**config.mk**
```make
export PLATFORM = asap7
export DESIGN_NAME = count_seq_ctrl
export DESIGN_NICKNAME = d
export VERILOG_FILES = /design/src/rtl/count_seq_ctrl.sv
export SDC_FILE = /design/constraint.sdc
export NUM_CORES = 1
export LEC_CHECK = 0
export ABC_AREA = 0
export BUFFER_PORTS_ARGS = -buffer_cell BUFx3_ASAP7_75t_R
export CAP_MARGIN = 20
export CORE_ASPECT_RATIO = 1.25
export CORE_MARGIN = 1.5
export CORE_UTILIZATION = 40
export CORNER = TC
export CTS_BUF_LIST = BUFx2_ASAP7_75t_R
export DETAILED_ROUTE_END_ITERATION = 7
export GPL_ROUTABILITY_DRIVEN = 0
export GPL_TIMING_DRIVEN = 0
export PLACE_DENSITY_LB_ADDON = 0.15
export SKIP_LAST_GASP = 1
export SYNTH_ARGS = -nofsm -noshare
export SYNTH_HDL_FRONTEND = slang
export SYNTH_SLANG_ARGS = --single-unit
```
**constraint.sdc**
```tcl
# times in ps, capacitances in fF
create_clock -name clk -period 350 [get_ports clk]
set_input_delay 52.5 -clock clk [delete_from_list [all_inputs] [get_ports clk]]
set_output_delay 52.5 -clock clk [all_outputs]
set_load 0.5 [all_outputs]
```
**src/rtl/count_seq_ctrl.sv**
```systemverilog
// Purpose: sequences an external up/down counter from a load value to a terminal value and checks every step.
// Latency: ld one cycle after start; an N-step run pulses done N+3 cycles after start.
// Backpressure: none; start is ignored while a sequence is active, abort/reset return to idle.
module count_seq_ctrl #(
    parameter int WIDTH   = 4,
    parameter int MAX_ERR = 3
) (
    input  logic             clk,
    input  logic             reset,
    input  logic             start,
    input  logic             abort,
    input  logic             up_dn,
    input  logic [WIDTH-1:0] load_val,
    input  logic [WIDTH-1:0] term_val,
    input  logic [WIDTH-1:0] count,
    input  logic [WIDTH-1:0] prevcount,
    output logic             ld,
    output logic [WIDTH-1:0] load_data,
    output logic             en,
    output logic             up,
    output logic             busy,
    output logic             done,
    output logic             err,
    output logic [1:0]       err_cnt
);

    typedef enum logic [2:0] {
        S_IDLE,
        S_LOAD,
        S_RUN,
        S_DONE,
        S_ERR
    } state_t;

    localparam logic [1:0] ERR_LIM = 2'(MAX_ERR);

    state_t           state;
    logic             dir_q;
    logic [WIDTH-1:0] load_q;
    logic [WIDTH-1:0] term_q;
    logic             chk_vld;
    logic             ld_q;
    logic             busy_q;
    logic             done_q;
    logic [1:0]       err_cnt_q;

    logic [WIDTH-1:0] exp_cnt;
    logic             at_term;
    logic             step_err;
    logic [1:0]       err_cnt_inc;
    logic             err_limit;

    // Step checker: the counter must have moved exactly one position (mod 2^WIDTH) in the latched direction.
    always_comb begin
        at_term     = (count == term_q);
        exp_cnt     = dir_q ? (prevcount + WIDTH'(1)) : (prevcount - WIDTH'(1));
        step_err    = chk_vld && (state == S_RUN) && (count != exp_cnt);
        err_cnt_inc = (step_err && (err_cnt_q != 2'd3)) ? (err_cnt_q + 2'd1) : err_cnt_q;
        err_limit   = step_err && (err_cnt_inc >= ERR_LIM);
    end

    // Counter-facing outputs; en follows count combinationally and both strobes drop as soon as abort is seen.
    always_comb begin
        en        = (state == S_RUN) && !abort && !at_term;
        ld        = ld_q && !abort;
        up        = dir_q;
        load_data = load_q;
        busy      = busy_q;
        done      = done_q;
        err       = (err_cnt_q != 2'd0);
        err_cnt   = err_cnt_q;
    end

    // Sequencing FSM with registered status outputs; abort outranks every transition, error limit outranks terminal count.
    always_ff @(posedge clk) begin
        if (reset) begin
            state     <= S_IDLE;
            dir_q     <= 1'b0;
            load_q    <= '0;
            term_q    <= '0;
            chk_vld   <= 1'b0;
            ld_q      <= 1'b0;
            busy_q    <= 1'b0;
            done_q    <= 1'b0;
            err_cnt_q <= 2'd0;
        end else begin
            chk_vld <= en;
            ld_q    <= 1'b0;
            done_q  <= 1'b0;
            case (state)
                S_IDLE: begin
                    busy_q <= 1'b0;
                    if (start && !abort) begin
                        state     <= S_LOAD;
                        dir_q     <= up_dn;
                        load_q    <= load_val;
                        term_q    <= term_val;
                        err_cnt_q <= 2'd0;
                        ld_q      <= 1'b1;
                        busy_q    <= 1'b1;
                    end
                end
                S_LOAD: begin
                    if (abort) begin
                        state  <= S_IDLE;
                        busy_q <= 1'b0;
                    end else begin
                        state  <= S_RUN;
                        busy_q <= 1'b1;
                    end
                end
                S_RUN: begin
                    err_cnt_q <= err_cnt_inc;
                    if (abort) begin
                        state  <= S_IDLE;
                        busy_q <= 1'b0;
                    end else if (err_limit) begin
                        state  <= S_ERR;
                        busy_q <= 1'b1;
                    end else if (at_term) begin
                        state  <= S_DONE;
                        busy_q <= 1'b0;
                        done_q <= 1'b1;
                    end
                end
                S_DONE: begin
                    state  <= S_IDLE;
                    busy_q <= 1'b0;
                end
                S_ERR: begin
                    if (abort) begin
                        state  <= S_IDLE;
                        busy_q <= 1'b0;
                    end
                end
                default: begin
                    state  <= S_IDLE;
                    busy_q <= 1'b0;
                end
            endcase
        end
    end

endmodule

```
==> impl_results.rst <==
.. list-table::
   :header-rows: 1

   * - Metric
     - Value
   * - Max Freq
     - 3.306 GHz
   * - Count of vias placed by the detailed router
     - 1176
   * - Maximum buffer depth of the clock tree
     - 2
   * - Total inserted antenna cells
     - 0
   * - Clock tree from TritonCTS
     - built
   * - Fraction of layout instances using a drive strength above 1
     - 47.10%
   * - Hold Violations, Final
     - 0
   * - Max-cap violations
     - 0
   * - Total wire length after detailed routing
     - 320 um
   * - Number of DRC violations after detailed routing
     - 0
   * - Syn Nets
     - 140
   * - Slowest Stage Delay on Critical Path
     - 64 ps
   * - Distinct cell type count after synthesis
     - 28
   * - Switching power share of the total
     - 27.46%
   * - Vias in the first global route
     - 1186
   * - Ordered list of cells on the worst path
     - XOR2x2 > AND4x1 > OR4x1 > INVx2 > BUFx3
   * - Most instantiated library cell after synthesis
     - INVx1_ASAP7_75t_R
   * - Placed Instances
     - 199
   * - Remaining global-route overflow
     - 0
   * - Worst IR Drop VDD
     - 0.002837 V
   * - Post-cts repair resize count
     - 0
   * - Cell taking the most area after synthesis
     - DFFHQNx1_ASAP7_75t_R
   * - H-tree depth reported by CTS
     - 1
   * - Area contributors post-synth
     - DFFHQNx1_ASAP7_75t_R, OA211x2_ASAP7_75t_R, INVx1_ASAP7_75t_R, XOR2x2_ASAP7_75t_R, OR2x2_ASAP7_75t_R
   * - Instance count of the mapped netlist
     - 119
   * - Amount of wire on M3 after detailed routing
     - 160 um
   * - Routed Antenna Nets
     - 0
   * - Post-synthesis simple-gate area fraction
     - 30.77%
   * - Floorplan die area
     - 83.36 um^2
   * - Fin cells
     - 203
   * - Setup repair after global routing missed its margin
     - no
   * - Pin count of the biggest net entering global routing
     - 11
   * - M4 routed WL
     - 30 um
   * - Synth cell count leaders
     - INVx1_ASAP7_75t_R, DFFHQNx1_ASAP7_75t_R, OA211x2_ASAP7_75t_R
   * - Global-route wire length before repair
     - 527 um
   * - Number of failing setup endpoints in the final timing report
     - 0
   * - Sequential share of the synthesized area
     - 35.05%
   * - Kind of cell adding the most delay to the critical path
     - simple AND/OR/NAND/NOR gates
   * - Average cell area after synthesis
     - 0.1258 um^2
   * - Static leakage
     - 17.22 nW
   * - # port buffers
     - 32
   * - Cts hold-fix bufs
     - 0
   * - Total power
     - 0.1248 mW
   * - Worst-Skew Late Latency
     - 45 ps
   * - Final-report max-slew violation count
     - 0
   * - Power density cells
     - 6416 nW/um^2
   * - Highest fanout seen on the critical path
     - 3
   * - Total Neg Setup Slack
     - 0 ps
   * - Share of the synthesized area in the top cell type
     - 35.05%
   * - Fraction of registers with async set or reset after synthesis
     - 0%
   * - Buffer and inverter count on the worst path
     - 2
   * - Final critical-path required period
     - 302.4 ps
   * - Final #Nets
     - 177
   * - Run status
     - completed
   * - Worst relative slew slack
     - 81.21%
   * - Area of the core
     - 35.34 um^2
   * - Detailed-route wire length per cell
     - 1.576 um
   * - Prevailing post-synth register cell
     - DFFHQNx1_ASAP7_75t_R
   * - Synthesis-stage register bit count
     - 18
   * - Worst hold path type
     - in2reg
   * - Slew @ Worst Pin
     - 60.14 ps
   * - Number of I/O pins
     - 33
   * - Worst setup slack before clock tree synthesis
     - 60.15 ps
   * - Placement row count
     - 24
   * - Vias/cell
     - 5.793
   * - Number of detailed-route iterations in the first pass
     - 2
   * - Slowest stage cell, crit path
     - DFFHQNx1_ASAP7_75t_R
   * - Relative contribution of the clock network to total power
     - 23.5%
   * - Initial cell density of the core
     - 42.37%
   * - DIE HEIGHT
     - 9.840 um
   * - Cell internal pwr
     - 0.09050 mW
   * - Adder-cell area share of the yosys netlist
     - 0%
   * - Largest family of logic cells by synthesized area
     - simple AND/OR/NAND/NOR gates
   * - Kind of start point of the critical path
     - register
   * - Drt initial violations
     - 15
   * - Horizontal die dimension
     - 8.472 um
   * - Xor-xnor portion of the synthesized cell area
     - 8.763%
   * - Area fraction in compound gates after synthesis
     - 17.92%
   * - Netlist area before placement
     - 14.97 um^2
   * - Clock tree sinks
     - 18
   * - Total clock buffers created by CTS
     - 3
   * - Number of synthesis warnings
     - 1
   * - Maximum clock skew at final layout
     - 3.646 ps
   * - Global-route usage over all layers
     - 4.926%
   * - Clock-pin slew on the worst setup and hold paths
     - 33 ps
   * - Wire length on M2
     - 112 um
   * - Worst-case setup margin in the final layout
     - 47.56 ps
   * - Placed wire-length estimate after detailed placement
     - 269.5 um
   * - Worst path arrival time
     - 250 ps
   * - Proportion of power drawn by combinational gates
     - 24.0%
   * - Post-CTS setup-driven buffer insertion count
     - 0
   * - Req. time, crit path
     - 298 ps
   * - Relative area change from synthesis to final layout
     - 29.89%
   * - Final period util
     - 86.41%
   * - Endpoint class of the critical path
     - output pin
   * - Net switching component of the power
     - 0.03427 mW
   * - Register share of total power
     - 52.6%
   * - Kind of critical path
     - reg2out
   * - Buffer type at the clock tree root
     - BUFx2_ASAP7_75t_R
   * - Min Hold Slack
     - 16.68 ps
## sequential cells by signal, indices dropped and copies added, names as in the netlist
register	flops
chk_vld	1
busy	1
load_data	4
err_cnt	2
term_q	4
up	1
state	3
done	1
ld_q	1
## stage by stage
stage | util (%) | instance area (um^2)
6_report | 55.03 | 19.45
3_5_place_dp | 54.25 | 19.17
2_1_floorplan | - | 14.97
4_1_cts | 55.03 | 19.45
3_3_place_gp | 54.25 | 19.17
5_1_grt | 55.03 | 19.45
## worst paths after layout
path,start,to,slack [ps],cells after the start
max,term_q[1],en,48,5
min,reset,err_cnt[1],17,2
max reg2reg,up,done,58,6
min reg2reg,busy,busy,72,2
## cell usage in the layout (no fill, tap or decap)
cell	netlist	routed
BUFx3_ASAP7_75t_R	0	32
INVx1_ASAP7_75t_R	19	19
DFFHQNx1_ASAP7_75t_R	18	18
OA211x2_ASAP7_75t_R	13	13
OR2x2_ASAP7_75t_R	8	8
NAND2x1_ASAP7_75t_R	7	7
AND3x1_ASAP7_75t_R	7	7
AND4x1_ASAP7_75t_R	6	6
XOR2x2_ASAP7_75t_R	5	5
OR4x1_ASAP7_75t_R	5	5
OR3x1_ASAP7_75t_R	5	5
BUFx2_ASAP7_75t_R	2	5
NOR2x1_ASAP7_75t_R	4	4
OAI21x1_ASAP7_75t_R	3	3
INVx2_ASAP7_75t_R	1	2
AO21x1_ASAP7_75t_R	2	2
OA21x2_ASAP7_75t_R	2	2
INVx4_ASAP7_75t_R	1	1
XNOR2x2_ASAP7_75t_R	1	1
NAND3x1_ASAP7_75t_R	1	1
XOR2x1_ASAP7_75t_R	1	1
XNOR2x1_ASAP7_75t_R	1	1
AND5x2_ASAP7_75t_R	1	1
AND2x2_ASAP7_75t_R	1	1
AOI211x1_ASAP7_75t_R	1	1
AND4x2_ASAP7_75t_R	1	1
AOI21x1_ASAP7_75t_R	1	1
OAI22x1_ASAP7_75t_R	1	1
OR4x2_ASAP7_75t_R	1	1
## power groups by stage
| stage | Clock (mW) | Combinational (mW) | Sequential, mW |
|---|---|---|---|
| final | 0.0293 | 0.0299 | 0.0656 |
| after global routing | 0.0312 | 0.0315 | 0.0657 |
| after CTS | 0.0296 | 0.0301 | 0.0656 |
| after detailed placement | 0 | 0.0300 | 0.0682 |
| after global placement | 0 | 0.0295 | 0.0682 |
| after floorplan | 0 | 0.0189 | 0.0680 |
## worst register-to-register path: stages, from the launching register on
cell and delay [ps]:
DFFHQNx1_ASAP7_75t_R 80, INVx4_ASAP7_75t_R 18, OR4x1_ASAP7_75t_R 42, NAND3x1_ASAP7_75t_R 20, AND5x2_ASAP7_75t_R 54, OR2x2_ASAP7_75t_R 31, AND4x2_ASAP7_75t_R 35
## per-layer routing
metal / track usage, % / vias to the layer above / share of wire, %
M5: 2.182 / 0 / 5.3
M2: 9.485 / 608 / 35
M7: 0 / - / 0
M3: 10.00 / 66 / 50
M4: 2.280 / 20 / 9.4
M1: - / 482 / -
M6: 0 / 0 / 0
## kinds of logic (layout without fill, tap and decap cells)
kind of cell	count (synthesis)	count (layout)
xor gates and xnor gates	8	8
DFF	18	18
AOI/OAI and AO/OA	23	23
buffers and inverters	23	59
and+or+nand+nor	47	47
## layout make-up
type,count,area [um^2]
fill,213,15.89
clock buffer,3,0.2187
multi-input combinational,78,8.602
timing repair buffer,32,2.799
sequential,18,5.249
buffer,2,0.1458
tap,48,1.400
inverter,21,0.9769
clock inverter,1,0.05832
(Power assumes the default switching activity.)
